This run uses the ASAP7 PDK with modified .lib files. The gates' delay, capacitance and power values were changed, so the results differ from those of the original ASAP7. The other PDK files (.lef, .gds, wire RC) are unchanged.

**src/rtl/alu_op_sequencer_pkg.sv**
```systemverilog
// Shared constants for the ALU op sequencer: opcodes, FSM state encodings and
// bit positions within the 7-bit one-hot strobe vector.
package alu_op_sequencer_pkg;

    localparam logic [3:0] OP_NOP = 4'd0;
    localparam logic [3:0] OP_ADD = 4'd1;
    localparam logic [3:0] OP_SUB = 4'd2;
    localparam logic [3:0] OP_AND = 4'd3;
    localparam logic [3:0] OP_OR  = 4'd4;
    localparam logic [3:0] OP_XOR = 4'd5;
    localparam logic [3:0] OP_INV = 4'd6;
    localparam logic [3:0] OP_CLR = 4'd7;
    localparam logic [3:0] OP_LDI = 4'd8;

    localparam logic [1:0] StIdle  = 2'd0;
    localparam logic [1:0] StIssue = 2'd1;
    localparam logic [1:0] StDone  = 2'd2;

    localparam int unsigned NumStrobes = 7;
    localparam int unsigned STB_ADD    = 0;
    localparam int unsigned STB_SUB    = 1;
    localparam int unsigned STB_AND    = 2;
    localparam int unsigned STB_OR     = 3;
    localparam int unsigned STB_XOR    = 4;
    localparam int unsigned STB_INV    = 5;
    localparam int unsigned STB_CLR    = 6;

endpackage

```
**src/rtl/alu_opcode_decoder.sv**
```systemverilog
// Combinational opcode decode into the one-hot ALU strobe vector plus
// classification flags (ALU op, load-immediate, legal).
module alu_opcode_decoder
    import alu_op_sequencer_pkg::*;
#(
    parameter int unsigned OpcodeWidth = 4
) (
    input  logic [OpcodeWidth-1:0] opcode_i,
    output logic [NumStrobes-1:0]  strobe_o,
    output logic                   is_alu_o,
    output logic                   is_ldi_o,
    output logic                   legal_o
);

    always_comb begin
        strobe_o = '0;
        is_ldi_o = 1'b0;
        legal_o  = 1'b1;
        case (opcode_i)
            OpcodeWidth'(OP_NOP): begin
            end
            OpcodeWidth'(OP_ADD): strobe_o[STB_ADD] = 1'b1;
            OpcodeWidth'(OP_SUB): strobe_o[STB_SUB] = 1'b1;
            OpcodeWidth'(OP_AND): strobe_o[STB_AND] = 1'b1;
            OpcodeWidth'(OP_OR):  strobe_o[STB_OR]  = 1'b1;
            OpcodeWidth'(OP_XOR): strobe_o[STB_XOR] = 1'b1;
            OpcodeWidth'(OP_INV): strobe_o[STB_INV] = 1'b1;
            OpcodeWidth'(OP_CLR): strobe_o[STB_CLR] = 1'b1;
            OpcodeWidth'(OP_LDI): is_ldi_o = 1'b1;
            default:              legal_o  = 1'b0;
        endcase
        is_alu_o = |strobe_o;
    end

endmodule

```
**src/rtl/alu_op_sequencer.sv**
```systemverilog
// Issuing side of the ALU control interface: accepts one instruction at a time,
// strobes the external ALU for one cycle and captures its result in the accumulator.
module alu_op_sequencer
    import alu_op_sequencer_pkg::*;
#(
    parameter int unsigned DataWidth   = 8,
    parameter int unsigned OpcodeWidth = 4
) (
    input  logic                   clk,
    input  logic                   reset,
    input  logic                   instr_valid_i,
    output logic                   instr_ready_o,
    input  logic [OpcodeWidth-1:0] instr_opcode_i,
    input  logic [DataWidth-1:0]   instr_operand_i,
    output logic                   alu_add_o,
    output logic                   alu_sub_o,
    output logic                   alu_and_o,
    output logic                   alu_or_o,
    output logic                   alu_xor_o,
    output logic                   alu_inv_o,
    output logic                   alu_clr_o,
    output logic [DataWidth-1:0]   alu_in1_o,
    output logic [DataWidth-1:0]   alu_in2_o,
    input  logic [DataWidth-1:0]   alu_result_i,
    input  logic                   alu_overflow_i,
    output logic [DataWidth-1:0]   acc_o,
    output logic                   flag_overflow_o,
    output logic                   flag_zero_o,
    output logic                   done_o,
    output logic                   illegal_o
);

    logic [1:0]            state_q, state_d;
    logic [NumStrobes-1:0] strobe_q, strobe_d;
    logic [DataWidth-1:0]  operand_q, operand_d;
    logic [DataWidth-1:0]  acc_q, acc_d;
    logic                  ovf_q, ovf_d;
    logic                  zero_q, zero_d;
    logic                  is_ldi_q, is_ldi_d;
    logic                  illegal_q, illegal_d;

    logic [NumStrobes-1:0] dec_strobe;
    logic                  dec_is_alu;
    logic                  dec_is_ldi;
    logic                  dec_legal;

    alu_opcode_decoder #(
        .OpcodeWidth (OpcodeWidth)
    ) u_decoder (
        .opcode_i (instr_opcode_i),
        .strobe_o (dec_strobe),
        .is_alu_o (dec_is_alu),
        .is_ldi_o (dec_is_ldi),
        .legal_o  (dec_legal)
    );

    always_comb begin
        state_d   = state_q;
        strobe_d  = '0;
        operand_d = operand_q;
        acc_d     = acc_q;
        ovf_d     = ovf_q;
        zero_d    = zero_q;
        is_ldi_d  = is_ldi_q;
        illegal_d = illegal_q;
        unique case (state_q)
            StIdle: begin
                if (instr_valid_i) begin
                    operand_d = instr_operand_i;
                    is_ldi_d  = dec_is_ldi;
                    illegal_d = ~dec_legal;
                    if (dec_is_alu || dec_is_ldi) begin
                        state_d  = StIssue;
                        strobe_d = dec_strobe;
                    end else begin
                        state_d = StDone;
                    end
                end
            end
            StIssue: begin
                if (is_ldi_q) begin
                    acc_d = operand_q;
                    ovf_d = 1'b0;
                end else begin
                    acc_d = alu_result_i;
                    ovf_d = alu_overflow_i;
                end
                zero_d  = (acc_d == '0);
                state_d = StDone;
            end
            StDone:  state_d = StIdle;
            default: state_d = StIdle;
        endcase
    end

    always_ff @(posedge clk) begin
        if (!reset) begin
            state_q   <= StIdle;
            strobe_q  <= '0;
            operand_q <= '0;
            acc_q     <= '0;
            ovf_q     <= 1'b0;
            zero_q    <= 1'b0;
            is_ldi_q  <= 1'b0;
            illegal_q <= 1'b0;
        end else begin
            state_q   <= state_d;
            strobe_q  <= strobe_d;
            operand_q <= operand_d;
            acc_q     <= acc_d;
            ovf_q     <= ovf_d;
            zero_q    <= zero_d;
            is_ldi_q  <= is_ldi_d;
            illegal_q <= illegal_d;
        end
    end

    assign instr_ready_o   = (state_q == StIdle);
    assign done_o          = (state_q == StDone);
    assign illegal_o       = done_o & illegal_q;

    assign alu_add_o       = strobe_q[STB_ADD];
    assign alu_sub_o       = strobe_q[STB_SUB];
    assign alu_and_o       = strobe_q[STB_AND];
    assign alu_or_o        = strobe_q[STB_OR];
    assign alu_xor_o       = strobe_q[STB_XOR];
    assign alu_inv_o       = strobe_q[STB_INV];
    assign alu_clr_o       = strobe_q[STB_CLR];

    assign alu_in1_o       = acc_q;
    assign alu_in2_o       = operand_q;
    assign acc_o           = acc_q;
    assign flag_overflow_o = ovf_q;
    assign flag_zero_o     = zero_q;

endmodule

```
**config.mk**
```make
export PLATFORM = asap7
export DESIGN_NAME = alu_op_sequencer
export DESIGN_NICKNAME = d
export VERILOG_FILES = /design/src/rtl/alu_op_sequencer_pkg.sv /design/src/rtl/alu_opcode_decoder.sv /design/src/rtl/alu_op_sequencer.sv
export SDC_FILE = /design/constraint.sdc
export NUM_CORES = 1
export LEC_CHECK = 0
export BUFFER_PORTS_ARGS = -buffer_cell BUFx3_ASAP7_75t_R
export CAP_MARGIN = 10
export CORE_MARGIN = 1
export CORE_UTILIZATION = 50
export CORNER = TC
export CTS_CLUSTER_SIZE = 12
export DETAILED_ROUTE_END_ITERATION = 8
export HOLD_SLACK_MARGIN = 15.0
export PLACE_DENSITY = 0.8
export SETUP_SLACK_MARGIN = 5.0
export SYNTH_ARGS = -nofsm -noshare
export SYNTH_HDL_FRONTEND = slang
export SYNTH_SLANG_ARGS = --single-unit
export TC_NLDM_LIB_FILES = /design/modified/asap7sc7p5t_AO_RVT_TT_nldm_211120.lib /design/modified/asap7sc7p5t_INVBUF_RVT_TT_nldm_220122.lib /design/modified/asap7sc7p5t_OA_RVT_TT_nldm_211120.lib /design/modified/asap7sc7p5t_SIMPLE_RVT_TT_nldm_211120.lib /design/modified/asap7sc7p5t_SEQ_RVT_TT_nldm_220123.lib
```
**constraint.sdc**
```tcl
# times in ps, capacitances in fF
create_clock -name clk -period 790 [get_ports clk]
set_clock_uncertainty 10 [all_clocks]
set_input_delay 79 -clock clk [delete_from_list [all_inputs] [get_ports clk]]
set_output_delay 79 -clock clk [all_outputs]
set_load 1 [all_outputs]
```
**asap7_excerpts/config.mk**
```make
# Excerpt of asap7/config.mk
# The design's config.mk overrides what is set with ?=.
export DONT_USE_CELLS          = *x1p*_ASAP7* *xp*_ASAP7*
export DONT_USE_CELLS          += SDF* ICG*
export PLACE_DENSITY ?= 0.60
export MIN_ROUTING_LAYER       ?= M2
export MIN_CLK_ROUTING_LAYER   ?= M4
export MAX_ROUTING_LAYER       ?= M7
```
**asap7_excerpts/tech.lef**
```lef
# Excerpt of asap7/lef/asap7_tech_1x_201209.lef
LAYER M1
  TYPE ROUTING ;
  DIRECTION VERTICAL ;
  PITCH 0.036 ;
  WIDTH 0.018 ;
END M1
LAYER M2
  TYPE ROUTING ;
  DIRECTION HORIZONTAL ;
  WIDTH 0.018 ;
  PITCH 0.045 0.036 ;
END M2
LAYER M3
  TYPE ROUTING ;
  DIRECTION VERTICAL ;
  PITCH 0.036 ;
  WIDTH 0.018 ;
END M3
LAYER M4
  TYPE ROUTING ;
  DIRECTION HORIZONTAL ;
  PITCH 0.048 ;
  WIDTH 0.024 ;
END M4
LAYER M5
  TYPE ROUTING ;
  DIRECTION VERTICAL ;
  PITCH 0.048 ;
  WIDTH 0.024 ;
END M5
LAYER M6
  TYPE ROUTING ;
  DIRECTION HORIZONTAL ;
  PITCH 0.064 ;
  WIDTH 0.032 ;
END M6
LAYER M7
  TYPE ROUTING ;
  DIRECTION VERTICAL ;
  PITCH 0.064 ;
  WIDTH 0.032 ;
  TYPE ROUTING ;
  DIRECTION VERTICAL ;
END M7
# Excerpt of asap7/lef/asap7sc7p5t_28_R_1x_220121a.lef
SITE asap7sc7p5t
  CLASS CORE ;
  SIZE 0.054 BY 0.270 ;
END asap7sc7p5t
```
**asap7_excerpts/setRC.tcl**
```tcl
# Excerpt of asap7/setRC.tcl
# kohm/um and fF/um, for estimates until the routed wires are extracted.
set_layer_rc -layer M2 -resistance 4.62311E-02 -capacitance 1.84542E-01
set_layer_rc -layer M3 -resistance 3.63251E-02 -capacitance 1.53955E-01
set_layer_rc -layer M4 -resistance 2.03083E-02 -capacitance 1.89434E-01
set_layer_rc -layer M5 -resistance 1.93005E-02 -capacitance 1.71593E-01
set_layer_rc -layer M6 -resistance 1.18619E-02 -capacitance 1.76146E-01
set_layer_rc -layer M7 -resistance 1.25311E-02 -capacitance 1.47030E-01
set_wire_rc -signal -resistance 3.23151E-02 -capacitance 1.73323E-01
set_wire_rc -clock -resistance 5.13971E-02 -capacitance 1.44549E-01
```
**asap7_excerpts/modified/cells.lib**
```liberty
/* modified .lib (not the original values) */
/* An excerpt, not the whole library; the values are the modified ones that the flow read. It holds,
   for a selection of cell families, the type with the most instances after synthesis of the first
   run. Some cells of the worst setup path after layout of the first run are included. Delay tables
   are given for some arcs of that path, cut to the rows and columns near its slews and loads. The
   other tables are samples, cut to their first index points. Units and nominal conditions, the same
   in each file, are given once. Everything else is left out. */
/* /design/modified/asap7sc7p5t_AO_RVT_TT_nldm_211120.lib (modified) */
library (asap7sc7p5t_AO_RVT_TT_nldm_211120) {
  delay_model : table_lookup;
  capacitive_load_unit (1,ff);
  leakage_power_unit : "1pW";
  time_unit : "1ps";
  voltage_unit : "1V";
  input_threshold_pct_fall : 50;
  input_threshold_pct_rise : 50;
  nom_voltage : 0.7;
  output_threshold_pct_fall : 50;
  output_threshold_pct_rise : 50;
  slew_lower_threshold_pct_fall : 10;
  slew_lower_threshold_pct_rise : 10;
  slew_upper_threshold_pct_fall : 90;
  slew_upper_threshold_pct_rise : 90;
  lu_table_template (delay_template_7x7_x1) {
    variable_1 : input_net_transition;
    variable_2 : total_output_net_capacitance;
  }
  cell (AO21x1_ASAP7_75t_R) {
    area : 0.08748;
    leakage_power () {
      value : 87.3598;
    }
    pin (Y) {
      direction : output;
      function : "(A1 * A2) + (B)";
      timing () {
        related_pin : "A1";
        timing_sense : positive_unate;
        timing_type : combinational;
        cell_rise (delay_template_7x7_x1) {
          index_1 ("5, 10, 20");
          index_2 ("0.72, 1.44, 2.88");
          values ( \
            "15.6505, 18.7223, 24.3041", \
            "16.6904, 19.7607, 25.3374", \
            "18.6007, 21.6742, 27.2622" \
          );
        }
      }
    }
    pin (A1) {
      direction : input;
      capacitance : 0.489302;
    }
    pin (A2) {
      direction : input;
      capacitance : 0.501618;
    }
    pin (B) {
      direction : input;
      capacitance : 0.502249;
    }
  }
}
/* /design/modified/asap7sc7p5t_INVBUF_RVT_TT_nldm_220122.lib (modified) */
library (asap7sc7p5t_INVBUF_RVT_TT_nldm_211120) {
  lu_table_template (delay_template_7x7_x1) {
    variable_1 : input_net_transition;
    variable_2 : total_output_net_capacitance;
  }
  power_lut_template (power_template_7x7_x1) {
    variable_1 : input_transition_time;
    variable_2 : total_output_net_capacitance;
  }
  cell (BUFx2_ASAP7_75t_R) {
    area : 0.0729;
    leakage_power () {
      value : 103.684;
    }
    pin (Y) {
      direction : output;
      function : "A";
      internal_power () {
        related_pin : "A";
        rise_power (power_template_7x7_x1) {
          index_1 ("5, 10");
          index_2 ("1.44, 2.88");
          values ( \
            "0.236358, 0.247661", \
            "0.231401, 0.241766" \
          );
        }
      }
    }
    pin (A) {
      direction : input;
      capacitance : 0.427423;
    }
  }
  cell (BUFx3_ASAP7_75t_R) {
    area : 0.08748;
    pin (Y) {
      direction : output;
      function : "A";
      timing () {
        related_pin : "A";
        timing_sense : positive_unate;
        timing_type : combinational;
        cell_rise (delay_template_7x7_x1) {
          index_1 ("5, 10, 20");
          index_2 ("1.44, 2.88");
          values ( \
            "19.7833, 22.8885", \
            "22.0693, 25.159", \
            "26.3151, 29.3741" \
          );
        }
      }
    }
    pin (A) {
      direction : input;
      capacitance : 0.503672;
    }
  }
  cell (INVx1_ASAP7_75t_R) {
    area : 0.04374;
    leakage_power () {
      value : 25.5794;
    }
    pin (Y) {
      direction : output;
      function : "!A";
      timing () {
        related_pin : "A";
        timing_sense : negative_unate;
        timing_type : combinational;
        cell_rise (delay_template_7x7_x1) {
          index_1 ("80, 160, 320");
          index_2 ("1.44, 2.88");
          values ( \
            "21.6549, 29.8303", \
            "29.4946, 40.857", \
            "40.0728, 55.6394" \
          );
        }
      }
    }
    pin (A) {
      direction : input;
      capacitance : 0.52074;
    }
  }
}
/* /design/modified/asap7sc7p5t_OA_RVT_TT_nldm_211120.lib (modified) */
library (asap7sc7p5t_OA_RVT_TT_nldm_211120) {
  lu_table_template (delay_template_7x7_x1) {
    variable_1 : input_net_transition;
    variable_2 : total_output_net_capacitance;
  }
  power_lut_template (power_template_7x7_x1) {
    variable_1 : input_transition_time;
    variable_2 : total_output_net_capacitance;
  }
  cell (OA211x2_ASAP7_75t_R) {
    area : 0.11664;
    leakage_power () {
      value : 74.4696;
    }
    pin (Y) {
      direction : output;
      function : "(A1 * B * C) + (A2 * B * C)";
      timing () {
        related_pin : "A1";
        timing_sense : positive_unate;
        timing_type : combinational;
        cell_rise (delay_template_7x7_x1) {
          index_1 ("5, 10");
          index_2 ("1.44, 2.88");
          values ( \
            "27.3517, 31.7045", \
            "28.8166, 33.175" \
          );
        }
      }
      internal_power () {
        related_pin : "C";
        when : "(!A1 * A2 * B)";
        rise_power (power_template_7x7_x1) {
          index_1 ("5, 10, 20");
          index_2 ("1.44, 2.88");
          values ( \
            "0.180626, 0.18656", \
            "0.178735, 0.184801", \
            "0.177387, 0.182989" \
          );
        }
      }
    }
    pin (A1) {
      direction : input;
      capacitance : 0.463687;
    }
    pin (A2) {
      direction : input;
      capacitance : 0.491063;
    }
    pin (B) {
      direction : input;
      capacitance : 0.374121;
    }
    pin (C) {
      direction : input;
      capacitance : 0.384231;
    }
  }
}
/* /design/modified/asap7sc7p5t_SIMPLE_RVT_TT_nldm_211120.lib (modified) */
library (asap7sc7p5t_SIMPLE_RVT_TT_nldm_211120) {
  lu_table_template (delay_template_7x7_x1) {
    variable_1 : input_net_transition;
    variable_2 : total_output_net_capacitance;
  }
  cell (AND2x2_ASAP7_75t_R) {
    area : 0.08748;
    leakage_power () {
      value : 86.8759;
    }
    pin (Y) {
      direction : output;
      function : "(A * B)";
    }
    pin (A) {
      direction : input;
      capacitance : 0.367328;
    }
    pin (B) {
      direction : input;
      capacitance : 0.400005;
    }
  }
  cell (AND3x1_ASAP7_75t_R) {
    area : 0.08748;
    pin (Y) {
      direction : output;
      function : "(A * B * C)";
      timing () {
        related_pin : "B";
        timing_sense : positive_unate;
        timing_type : combinational;
        cell_rise (delay_template_7x7_x1) {
          index_1 ("20, 40, 80");
          index_2 ("0.72, 1.44");
          values ( \
            "36.3794, 41.5098", \
            "41.753, 47.0592", \
            "49.8082, 55.15" \
          );
        }
      }
    }
    pin (A) {
      direction : input;
      capacitance : 0.448214;
    }
    pin (B) {
      direction : input;
      capacitance : 0.420291;
    }
    pin (C) {
      direction : input;
      capacitance : 0.41974;
    }
  }
  cell (NAND2x1_ASAP7_75t_R) {
    area : 0.08748;
    leakage_power () {
      value : 56.566;
    }
    pin (Y) {
      direction : output;
      function : "(!A) + (!B)";
      timing () {
        related_pin : "A";
        timing_sense : negative_unate;
        timing_type : combinational;
        cell_rise (delay_template_7x7_x1) {
          index_1 ("5, 10, 20");
          index_2 ("0.72, 1.44");
          values ( \
            "12.8676, 16.5432", \
            "14.9947, 18.791", \
            "19.5309, 23.2556" \
          );
        }
      }
    }
    pin (A) {
      direction : input;
      capacitance : 0.742637;
    }
    pin (B) {
      direction : input;
      capacitance : 0.742748;
    }
  }
  cell (NOR3x1_ASAP7_75t_R) {
    area : 0.16038;
    leakage_power () {
      value : 53.401;
    }
    pin (Y) {
      direction : output;
      function : "(!A * !B * !C)";
      timing () {
        related_pin : "A";
        timing_sense : negative_unate;
        timing_type : combinational;
        cell_rise (delay_template_7x7_x1) {
          index_1 ("5, 10, 20");
          index_2 ("0.72, 1.44, 2.88");
          values ( \
            "9.98805, 13.2447, 19.5706", \
            "11.456, 14.803, 21.0819", \
            "14.0685, 17.9175, 24.2233" \
          );
        }
      }
    }
    pin (A) {
      direction : input;
      capacitance : 0.947405;
    }
    pin (B) {
      direction : input;
      capacitance : 0.920311;
    }
    pin (C) {
      direction : input;
      capacitance : 0.889344;
    }
  }
  cell (OR2x2_ASAP7_75t_R) {
    area : 0.08748;
    leakage_power () {
      value : 63.0781;
    }
    pin (Y) {
      direction : output;
      function : "(A) + (B)";
      timing () {
        related_pin : "A";
        timing_sense : positive_unate;
        timing_type : combinational;
        cell_rise (delay_template_7x7_x1) {
          index_1 ("5, 10, 20");
          index_2 ("1.44, 2.88");
          values ( \
            "17.008, 20.1093", \
            "18.6297, 21.7456", \
            "21.7252, 24.8009" \
          );
        }
      }
    }
    pin (A) {
      direction : input;
      capacitance : 0.329366;
    }
    pin (B) {
      direction : input;
      capacitance : 0.338497;
    }
  }
  cell (XNOR2x2_ASAP7_75t_R) {
    area : 0.16038;
    leakage_power () {
      value : 137.191;
    }
    pin (Y) {
      direction : output;
      function : "(A * B) + (!A * !B)";
      timing () {
        related_pin : "A";
        timing_sense : positive_unate;
        timing_type : combinational;
        when : "B";
        cell_rise (delay_template_7x7_x1) {
          index_1 ("5, 10, 20");
          index_2 ("1.44, 2.88, 5.76");
          values ( \
            "27.9301, 32.6437, 40.7385", \
            "29.4028, 34.1157, 42.2121", \
            "32.2701, 36.9675, 45.0337" \
          );
        }
      }
    }
    pin (A) {
      direction : input;
      capacitance : 0.982382;
    }
    pin (B) {
      direction : input;
      capacitance : 0.949751;
    }
  }
}
/* /design/modified/asap7sc7p5t_SEQ_RVT_TT_nldm_220123.lib (modified) */
library (asap7sc7p5t_SEQ_RVT_TT_nldm_220123) {
  lu_table_template (delay_template_7x7) {
    variable_1 : input_net_transition;
    variable_2 : total_output_net_capacitance;
  }
  power_lut_template (passive_power_template_7x1) {
    variable_1 : input_transition_time;
  }
  cell (DFFHQNx1_ASAP7_75t_R) {
    area : 0.2916;
    leakage_power () {
      value : 130.95;
    }
    pin (QN) {
      direction : output;
      function : "IQN";
      timing () {
        related_pin : "CLK";
        timing_sense : non_unate;
        timing_type : rising_edge;
        cell_fall (delay_template_7x7) {
          index_1 ("20, 40");
          index_2 ("5.76, 11.52");
          values ( \
            "90.1332, 114.481", \
            "96.7765, 121.142" \
          );
        }
      }
    }
    pin (CLK) {
      direction : input;
      capacitance : 0.474736;
      internal_power () {
        when : "(!D * !QN)";
        fall_power (passive_power_template_7x1) {
          index_1 ("5, 10, 20");
          values ( \
            "0.763203, 0.758639, 0.750793" \
          );
        }
      }
    }
    pin (D) {
      direction : input;
      capacitance : 0.558822;
    }
    ff (IQN,IQNN) {
      clocked_on : "CLK";
      next_state : "!D";
    }
  }
}
```
Results with the modified .lib:
### The excerpt's cells in the synthesized netlist of the first run

Instances and area:

| library cell | number | total area (um2) |
|---|---|---|
| INVx1 | 36 | 1.575 |
| BUFx2 | 33 | 2.406 |
| DFFHQNx1 | 29 | 8.456 |
| AO21x1 | 19 | 1.662 |
| OA211x2 | 17 | 1.983 |
| AND2x2 | 10 | 0.875 |
| OR2x2 | 9 | 0.787 |
| AND3x1 | 3 | 0.262 |
| NAND2x1 | 2 | 0.175 |
| NOR3x1 | 1 | 0.160 |
| XNOR2x2 | 1 | 0.160 |
| types not in the excerpt (13) | 25 | 3.091 |
| all cells | 185 | 21.593 |

### Slew, load and delay along the final worst setup path of the first run

Loads are pin plus wire capacitance. Wire resistance can move a delay away from a plain table lookup.

| launch | value |
|---|---|
| path type | reg2out |
| launch clock arrival | 63.2 ps |

Arcs:

| library cell | timing arc | edge in and out | wire delay to the input (ps) | slew at the input (ps) | fanout | load capacitance (fF) | arc delay (ps) | arrival at the output (ps) |
|---|---|---|---|---|---|---|---|---|
| DFFHQNx1 | CLK to QN | rise to fall | 0.0 | 36.0 | 13 | 8.03 | 104.5 | 167.7 |
| INVx1 | A to Y | fall to rise | 0.4 | 83.5 | 4 | 2.44 | 27.7 | 195.7 |
| AND3x1 | B to Y | rise to rise | 0.1 | 32.8 | 1 | 0.75 | 40.0 | 235.8 |
| BUFx3 | A to Y | rise to rise | 0.1 | 18.8 | 1 | 1.14 | 25.1 | 261.0 |

| end of the path | value |
|---|---|
| arrival time | 261.2 ps |
| required time | 701.0 ps |
| slack | 439.8 ps |

Results with the modified .lib:
==> results of run 1 <==
-- cells by family after synthesis --
kind of cell | share of synthesized area (%)
AOI/OAI and AO/OA | 19.24
xor gates and xnor gates | 0.7427
buffers and inverters | 20.46
DFF | 39.16
and+or+nand+nor | 20.39
-- cell usage in the layout, fill, tap and decap left out, types with 2 or more instances in the layout --
cell      instances
BUFx3            60
INVx1            36
DFFHQNx1         29
AO21x1           19
OA211x2          17
AND2x2           10
OR2x2             9
AND4x1            5
BUFx2             5
AND3x1            3
OR3x1             3
AND3x2            3
OR4x1             3
NAND2x1           2
INVx3             2
-- how the worst min path moves through the flow --
stage / start / end / slack (ps) / cells after the start
finish: instr_opcode_i[1] / strobe_q[5] / 28 / 2
global placement: flag_zero_o / flag_zero_o / 59 / 2
global route: instr_opcode_i[1] / strobe_q[5] / 22 / 2
CTS: instr_opcode_i[1] / strobe_q[5] / 26 / 2
floorplan: state_q[1] / state_q[1] / 65 / 2
detailed placement: flag_zero_o / flag_zero_o / 60 / 2
-- worst max-delay path, stage by stage, from the launching register on --
cell,delay [ps]
DFFHQNx1,105
INVx1,28
AND3x1,40
BUFx3,25
-- registers in the layout, summed over array words and instances, names as in the netlist --
name             cells
acc_o                8
alu_in2_o            8
strobe_q             7
state_q              2
flag_overflow_o      1
flag_zero_o          1
illegal_q            1
is_ldi_q             1
-- per-stage QoR --
stage	power (uW)	util (%)	worst slack, ps	cells	cell area (sq um)
2_1_floorplan	82.61	-	495.5	185	21.59
3_3_place_gp	88.45	59.78	485.1	256	25.31
3_5_place_dp	88.54	59.78	482.0	256	25.31
4_1_cts	113.4	61.19	436.3	264	25.91
5_1_grt	115.8	61.19	424.0	264	25.91
6_report	112.8	61.19	439.8	264	25.91
-- power breakdown --
| part | switching [uW] | total, uW | internal [uW] |
|---|---|---|---|
| clock network | 14.7 | 27.0 | 12.3 |
| registers | 1.08 | 62.6 | 61.5 |
| logic | 7.68 | 23.2 | 15.5 |
-- metal layers --
layer	global-route usage [%]	up-vias	wire length [um]	share of wire, %
M1	-	635	-	-
M2	14.50	773	153	40
M3	11.39	102	160	42
M4	3.346	34	41	11
M5	3.908	0	25	6.6
M6	0	0	0	0
M7	0	-	0	0
-- final cells by class --
type	count	area, sq um
Clock inverter	2	0.1458
Inverter	36	1.575
Fill cell	235	16.43
Timing Repair Buffer	59	5.161
Multi-Input combinational cell	84	8.719
Sequential cell	29	8.456
Tap cell	48	1.400
Clock buffer	6	0.4520
==> summary.txt, run 1 <==
Routing
  – ANT nets after route: 0
  – Vias: 1544
  – Drt drc: 0
  – DRT iter0 DRCs: 34
  – Drt total wl: 381 um
  – WL/cell: 1.443 um
  – First-pass DRT Iterations: 2
  – Vias/cell: 5.848

Power and ir drop
  – Maximum VDD drop: 0.9168 mV
  – P per Cell Area: 4355 mW/mm^2
  – Static leakage: 0.01579 uW

Floorplanning
  – Rows: 24
  – Io pins: 60
  – Die W: 8.571 um
  – Initial core utilization: 51.00%
  – Die Area: 73.46 sq um
  – Die height: 8.571 um
  – CORE AREA: 42.34 sq um

STA
  – Min Tclk post-route: 350.2 ps
  – Setup TNS: 0 ps
  – Hold slack: 27.61 ps
  – Tightest Pin Transition: 99.01 ps
  – Tcrit/Tclk final: 44.32%
  – RSZ-0062 raised after global routing: no
  – Finish-stage setup viols: 0
  – Max Fclk: 2856 MHz
  – Final-report hold violation count: 0
  – Relative slew slack: 69.06%
  – Slew Viols, Final: 0

Placement
  – I/O Buffers: 59
  – Gpl congestion: 0.4840
  – Hpwl dp: 310.1 um

Clock tree
  – Clock buffer depth: 2
  – Post-CTS sizing: 0
  – Latest clock arrival within the worst-skew pair: 63 ps
  – CTS Root Cell: BUFx2
  – Hold buffers post-CTS: 0
  – Setup Buffers After CTS: 0
  – Clk pin slew, worst setup/hold paths: 37 ps
  – CTS H-tree depth: 2
  – Clk sinks: 29
  – TritonCTS clock tree: done
  – TritonCTS buffer count: 5

Synth
  – Dominant cell by count in the synthesized netlist: INVx1
  – Cell Area, Synth: 21.59 sq um
  – Top cells by area, synth: DFFHQNx1, BUFx2, OA211x2
  – Synth Flop Type: DFFHQNx1
  – Yosys warns: 1
  – Synthesized flop and latch total: 29
  – Async SR Flop Fraction: 0%
  – Mapped Avg Cell Area: 0.1167 sq um
  – Seq/Total Area, Yosys: 39.16%
  – Syn Nets: 209
  – Synth cell count leaders: INVx1, BUFx2, DFFHQNx1
  – Post-synth top area share: 39.16%
  – Cell variety after synth: 24
  – Cell count after synthesis: 185
  – Largest area contributor in the netlist: DFFHQNx1

Setup path
  – CP Capture Point: illegal_o
  – WS Path Type: reg -> out
  – Critical Path Sink Type: output pin
  – Worst R2R Path Depth: 3
  – Reg-to-Reg End: strobe_q[6]
  – Worst setup path startpoint: state_q[1]
  – Critical Path RT: 701 ps
  – FF-to-FF Start: state_q[1]
  – Crit path max fanout: 13
  – R2r setup slk: 484 ps
  – WP data arrival: 261 ps
  – Crit path launch type: flop

Global routing
  – First-pass GRT wire length: 627 um
  – GRT Total Usage: 6.704%
  – Vias in the first global route: 1483
  – Total grt overflow: 0
  – Largest net degree at the start of global routing: 24

Status
  – Status: complete, no violations

Layout
  – Layout cell share with drive strength beyond 1: 51.39%
  – Area grow syn2layout: 19.99%
  – Final Net Count: 239
  – Ant diodes: 0

Worst hold path
  – Hold Crit Class: in -> reg

Job
  – Max-cap violations: 0
Note: power is estimated with default switching activity, not from simulation.
==> inputs of run 2 (changes only) <==
==> constraint.sdc (replaced) <==
# times in ps, capacitances in fF
create_clock -name clk -period 335 [get_ports clk]
set_clock_uncertainty 10 [all_clocks]
set_input_delay 33.5 -clock clk [delete_from_list [all_inputs] [get_ports clk]]
set_output_delay 33.5 -clock clk [all_outputs]
set_load 1 [all_outputs]
Results with the modified .lib:
==> run 2 against run 1 <==
- setup slack worse by 410 ps
- sequential share of layout area is 2.9 points lower
- sequential power is 130% higher
- first-iteration DRC count is 47% lower
- worst hold slack worse by 9.5 ps
- global-route usage is 0.84 points higher
- clock power is 140% higher
- sequential cell count stayed put
- final area is 9.6% higher
- combinational power grew to 2.7 times the previous value
- register-to-register slack worse by 450 ps
- critical path type unchanged
==> summary.txt, run 2 (same netlist as run 1, synthesis figures left out) <==
Setup path
  – WP data arrival: 264 ps (was 261 ps)
  – Crit path max fanout: 12 (was 13)
  – Reg-to-Reg End: strobe_q[5] (was strobe_q[6])
  – R2r setup slk: 34 ps (was 484 ps)
  – WS Path Type: reg -> out (unchanged)
  – CP Capture Point: illegal_o (unchanged)
  – Worst setup path startpoint: state_q[1] (unchanged)
  – Worst R2R Path Depth: 4 (was 3)
  – Crit path launch type: flop (unchanged)
  – FF-to-FF Start: state_q[0] (was state_q[1])
  – Critical Path Sink Type: output pin (unchanged)
  – Critical Path RT: 292 ps (was 701 ps)

Global routing
  – First-pass GRT wire length: 716 um (was 627 um)
  – Vias in the first global route: 1618 (was 1483)
  – GRT Total Usage: 7.546% (was 6.704%)
  – Largest net degree at the start of global routing: 24 (unchanged)
  – Total grt overflow: 0 (unchanged)

Layout
  – Final Net Count: 273 (was 239)
  – Layout cell share with drive strength beyond 1: 58.00% (was 51.39%)
  – Utilization after layout: 67.08% (was 61.19%)
  – Area grow syn2layout: 31.53% (was 19.99%)
  – Ant diodes: 0 (unchanged)
  – Commonest cells after routing, fill and taps aside: BUFx3, BUFx2, INVx1, DFFHQNx1, AO21x1 (was BUFx3, INVx1, DFFHQNx1, AO21x1, OA211x2)
  – Commonest non-fill, non-tap cell in the layout: BUFx3 (unchanged)

STA
  – Tcrit/Tclk final: 91.86%
  – Setup TNS: 0 ps (unchanged)
  – Final-report hold violation count: 0 (unchanged)
  – Slew Viols, Final: 0 (unchanged)
  – Finish-stage setup viols: 0 (unchanged)
  – Max Fclk: 3249 MHz
  – Relative slew slack: 75.12% (was 69.06%)
  – Tightest Pin Transition: 79.61 ps (was 99.01 ps)
  – Min Tclk post-route: 307.7 ps
  – RSZ-0062 raised after global routing: no (unchanged)

Routing
  – Drt total wl: 447 um (was 381 um)
  – Vias: 1714 (was 1544)
  – DRT iter0 DRCs: 18 (was 34)
  – WL/cell: 1.500 um (was 1.443 um)
  – Vias/cell: 5.752 (was 5.848)
  – ANT nets after route: 0 (unchanged)
  – Drt drc: 0 (unchanged)
  – First-pass DRT Iterations: 3 (was 2)

Clock tree
  – TritonCTS buffer count: 5 (unchanged)
  – Setup Buffers After CTS: 0 (unchanged)
  – CTS H-tree depth: 2 (unchanged)
  – Clock buffer depth: 2 (unchanged)
  – Latest clock arrival within the worst-skew pair: 64 ps (was 63 ps)
  – Clk sinks: 29 (unchanged)
  – Hold buffers post-CTS: 30 (was 0)
  – Clk pin slew, worst setup/hold paths: 37 ps (about the same)
  – TritonCTS clock tree: done (unchanged)
  – CTS Root Cell: BUFx2 (unchanged)
  – Post-CTS sizing: 0 (unchanged)

Floorplanning
  – Die Area: 73.46 sq um (unchanged)
  – CORE AREA: 42.34 sq um (unchanged)
  – Rows: 24 (unchanged)
  – Die height: 8.571 um (unchanged)
  – Die W: 8.571 um (unchanged)
  – Io pins: 60 (unchanged)
  – Initial core utilization: 51.00% (unchanged)

Power and ir drop
  – Maximum VDD drop: 2.281 mV (was 0.9168 mV)
  – P per Cell Area: 9677 mW/mm^2 (was 4355 mW/mm^2)
  – Static leakage: 0.01784 uW (was 0.01579 uW)

Placement
  – Hpwl dp: 315.6 um (was 310.1 um)
  – I/O Buffers: 59 (unchanged)
  – Gpl congestion: 0.4802 (was 0.4840)

Worst hold path
  – Worst Hold Depth: 4 (was 2)
  – Hold Crit Class: in -> reg (unchanged)

Status
  – Status: complete, no violations (unchanged)

Job
  – Max-cap violations: 0 (unchanged)
==> run 2: cell types whose count changed in the layout (fill, tap and decap cells not counted), sizes merged <==
cell and delta:
BUF +34
==> run 2: through the flow <==
step / setup WS, ps / hold WS (ps) / cell area, sq um / power [uW] / instances
floorplan: 61.42 / 26.44 / 21.59 / 194.8 / 185
global placement: 61.78 / 58.56 / 25.40 / 209.1 / 257
detailed placement: 55.76 / 58.28 / 25.40 / 209.3 / 257
CTS: 31.63 / 15.29 / 28.18 / 274.5 / 295
global route: 18.33 / 16.57 / 28.40 / 281.3 / 298
finish: 27.25 / 18.08 / 28.40 / 274.8 / 298
==> run 2: worst min path at each step <==
stage	slack, ps	start	end
after floorplan	26	reset	is_ldi_q
after global placement	59	instr_opcode_i[1]	strobe_q[5]
after detailed placement	58	instr_opcode_i[1]	strobe_q[5]
after CTS	15	instr_opcode_i[1]	is_ldi_q
after global routing	17	alu_overflow_i	flag_overflow_o
final	18	alu_overflow_i	flag_overflow_o
==> run 2: metal layers <==
layer | global-route usage (%) | vias up | wire length (um)
M7 | 0 | - | 0
M6 | 0 | 0 | 0
M5 | 3.908 | 0 | 26
M4 | 3.236 | 34 | 47
M3 | 14.22 | 125 | 208
M2 | 15.59 | 852 | 165
M1 | - | 703 | -
==> run 2: layout make-up <==
class | instances | area [sq um]
Fill cell | 225 | 13.94
Multi-Input combinational cell | 84 | 8.719
Sequential cell | 29 | 8.456
Clock inverter | 2 | 0.1458
Timing Repair Buffer | 93 | 7.655
Inverter | 36 | 1.575
Clock buffer | 6 | 0.4520
Tap cell | 48 | 1.400
==> run 2: critical path, cell delays in order (launching register included) <==
cell,delay [ps]
DFFHQNx1,75
BUFx3,45
INVx1,18
AND3x1,37
BUFx3,25
==> run 2: where the power goes <==
group          internal [uW]  switching, uW
combinational           42.9           20.5
clock                   29.0           35.5
sequential               145           2.01
total                    217           57.9
==> inputs of run 3 (changes only) <==
--- a/config.mk
+++ b/config.mk
@@ -5,15 +5,14 @@
 export SDC_FILE = /design/constraint.sdc
 export NUM_CORES = 1
 export LEC_CHECK = 0
-export BUFFER_PORTS_ARGS = -buffer_cell BUFx3_ASAP7_75t_R
 export CAP_MARGIN = 10
-export CORE_MARGIN = 1
 export CORE_UTILIZATION = 50
 export CORNER = TC
 export CTS_CLUSTER_SIZE = 12
 export DETAILED_ROUTE_END_ITERATION = 8
+export DONT_BUFFER_PORTS = 1
 export HOLD_SLACK_MARGIN = 15.0
-export PLACE_DENSITY = 0.8
+export PLACE_DENSITY = 0.68
 export SETUP_SLACK_MARGIN = 5.0
 export SYNTH_ARGS = -nofsm -noshare
 export SYNTH_HDL_FRONTEND = slang
Results with the modified .lib:
==> run 3 against run 2 <==
- register-to-register slack worse by 18 ps
- sequential power is essentially flat
- global-route usage fell by 0.37 points
- largest power group unchanged
- die area unchanged
- final area is 11% lower
- core utilization shrank 7.4 points
- final cell count decreased by 11%
- clock power up 7.3%
==> summary.txt, run 3 (same netlist as run 1, synthesis figures left out) <==
STA
  – Final-report hold violation count: 0 (unchanged)
  – Max Fclk: 3137 MHz (was 3249 MHz)
  – Worst setup margin: 16.26 ps (was 27.25 ps)
  – Tcrit/Tclk final: 95.15% (was 91.86%)
  – Relative slew slack: 75.45% (was 75.12%)
  – Tightest Pin Transition: 78.56 ps (was 79.61 ps)
  – RSZ-0062 raised after global routing: no (unchanged)
  – Min Tclk post-route: 318.7 ps (was 307.7 ps)
  – Finish-stage setup viols: 0 (unchanged)
  – Slew Viols, Final: 0 (unchanged)
  – Setup TNS: 0 ps (unchanged)

Setup path
  – Worst R2R Path Depth: 5 (was 4)
  – WS Path Type: reg -> reg (was reg -> out)
  – Crit path launch type: flop (unchanged)
  – WP data arrival: 358 ps (was 264 ps)
  – Critical Path Sink Type: flop (was output pin)
  – CP Capture Point: strobe_q[4] (was illegal_o)
  – Worst setup path startpoint: state_q[0] (was state_q[1])
  – Critical Path RT: 375 ps (was 292 ps)
  – Crit path max fanout: 15 (was 12)
  – Reg-to-Reg End: strobe_q[4] (was strobe_q[5])
  – FF-to-FF Start: state_q[0] (unchanged)
  – R2r setup slk: 16 ps (was 34 ps)

Clock tree
  – TritonCTS buffer count: 5 (unchanged)
  – Clk pin slew, worst setup/hold paths: 35 ps (was 37 ps)
  – CTS Root Cell: BUFx2 (unchanged)
  – CTS H-tree depth: 2 (unchanged)
  – Clk sinks: 29 (unchanged)
  – Setup Buffers After CTS: 0 (unchanged)
  – TritonCTS clock tree: done (unchanged)
  – Latest clock arrival within the worst-skew pair: 63 ps (was 64 ps)
  – Clock buffer depth: 2 (unchanged)

Floorplanning
  – CORE AREA: 42.34 sq um (unchanged)
  – Initial core utilization: 51.00% (unchanged)
  – Rows: 24 (unchanged)
  – Io pins: 60 (unchanged)
  – Die Area: 73.46 sq um (unchanged)
  – Die height: 8.571 um (unchanged)
  – Die W: 8.571 um (unchanged)

Routing
  – DRT iter0 DRCs: 35 (was 18)
  – Vias/cell: 5.861 (was 5.752)
  – Drt total wl: 415 um (was 447 um)
  – WL/cell: 1.560 um (was 1.500 um)
  – First-pass DRT Iterations: 2 (was 3)
  – Vias: 1559 (was 1714)
  – Drt drc: 0 (unchanged)
  – ANT nets after route: 0 (unchanged)

Layout
  – Commonest cells after routing, fill and taps aside: BUFx2, INVx1, DFFHQNx1, AO21x1, OA211x2 (was BUFx3, BUFx2, INVx1, DFFHQNx1, AO21x1)
  – Area grow syn2layout: 17.08% (was 31.53%)
  – Ant diodes: 0 (unchanged)
  – Commonest non-fill, non-tap cell in the layout: BUFx2 (was BUFx3)
  – Layout cell share with drive strength beyond 1: 51.83% (was 58.00%)
  – Final Net Count: 242 (was 273)

Worst hold path
  – Hold_sp: reset (was alu_overflow_i)
  – Worst Hold Depth: 3 (was 4)
  – Hold Crit Class: in -> reg (unchanged)

Global routing
  – Total grt overflow: 0 (unchanged)
  – GR M2 Demand/Resource: 13.45% (was 15.59%)
  – GRT Total Usage: 7.173% (was 7.546%)
  – Vias in the first global route: 1580 (was 1618)
  – M4 Usage GRT: 4.772% (was 3.236%)
  – Largest net degree at the start of global routing: 24 (unchanged)
  – First-pass GRT wire length: 680 um (was 716 um)
  – Global route hottest layer: M3 (was M2)
  – GR Util M3: 13.84% (was 14.22%)

Status
  – Status: complete, no violations (unchanged)

Power and ir drop
  – Maximum VDD drop: 1.852 mV (was 2.281 mV)
  – Static leakage: 0.01339 uW (was 0.01784 uW)
  – P per Cell Area: 10530 mW/mm^2 (was 9677 mW/mm^2)

Placement
  – Gpl congestion: 0.4883 (was 0.4802)
  – Hpwl dp: 298.4 um (was 315.6 um)
  – I/O Buffers: 0 (was 59)
  – Placement Setup Slack: 56.89 ps (was 55.76 ps)

Job
  – Max-cap violations: 0 (unchanged)
[run 3: cell types whose count changed in the layout (fill, tap and decap cells not counted), sizes merged]
cell	before	now
BUF	99	69
INV	38	36
[run 3: worst max-delay path, stage by stage (launching register included)]
cell	delay, ps
DFFHQNx1	88
AND3x4	62
AND4x1	51
BUFx2	30
AND3x2	38
BUFx2	25
[run 3: how the worst min path moves through the flow]
stage	endpoint
finish	state_q[1]
global route	state_q[1]
CTS	state_q[1]
detailed placement	is_ldi_q
global placement	is_ldi_q
floorplan	is_ldi_q
[run 3: repair_timing]
item | CTS | global route
endpoints found under the hold margin | 29 | 0
hold buffers | 61 | 0
gates resized for setup | 0 | 0
[run 3: power breakdown]
part	internal, uW	switching (uW)	total [uW]
Combinational	31.2	18.8	50.0
Clock	36.8	32.3	69.1
Sequential	145	2.00	147
[run 3: layout make-up]
type,instances,area [sq um]
timing repair buffer,62,4.534
clock buffer,7,0.5978
sequential,29,8.456
inverter,36,1.575
tap,48,1.400
multi-input combinational,84,8.719
fill,238,17.06
[run 3: through the flow]
| step | cell area [sq um] | total power (uW) | util (%) | hold slack [ps] | instances |
|---|---|---|---|---|---|
| after floorplan | 21.59 | 194.8 | - | 26.44 | 185 |
| after global placement | 20.24 | 187.0 | 47.80 | 29.29 | 198 |
| after detailed placement | 20.24 | 187.4 | 47.80 | 30.23 | 198 |
| after CTS | 25.28 | 266.5 | 59.71 | 17.54 | 266 |
| after global routing | 25.28 | 273.3 | 59.71 | 17.17 | 266 |
| final | 25.28 | 266.3 | 59.71 | 17.99 | 266 |
[run 3: metal layers]
layer  routed length (um)  part of all wire [%]
M7                      0                     0
M6                      0                     0
M5                     25                   6.0
M4                     52                    13
M3                    191                    46
M2                    145                    35
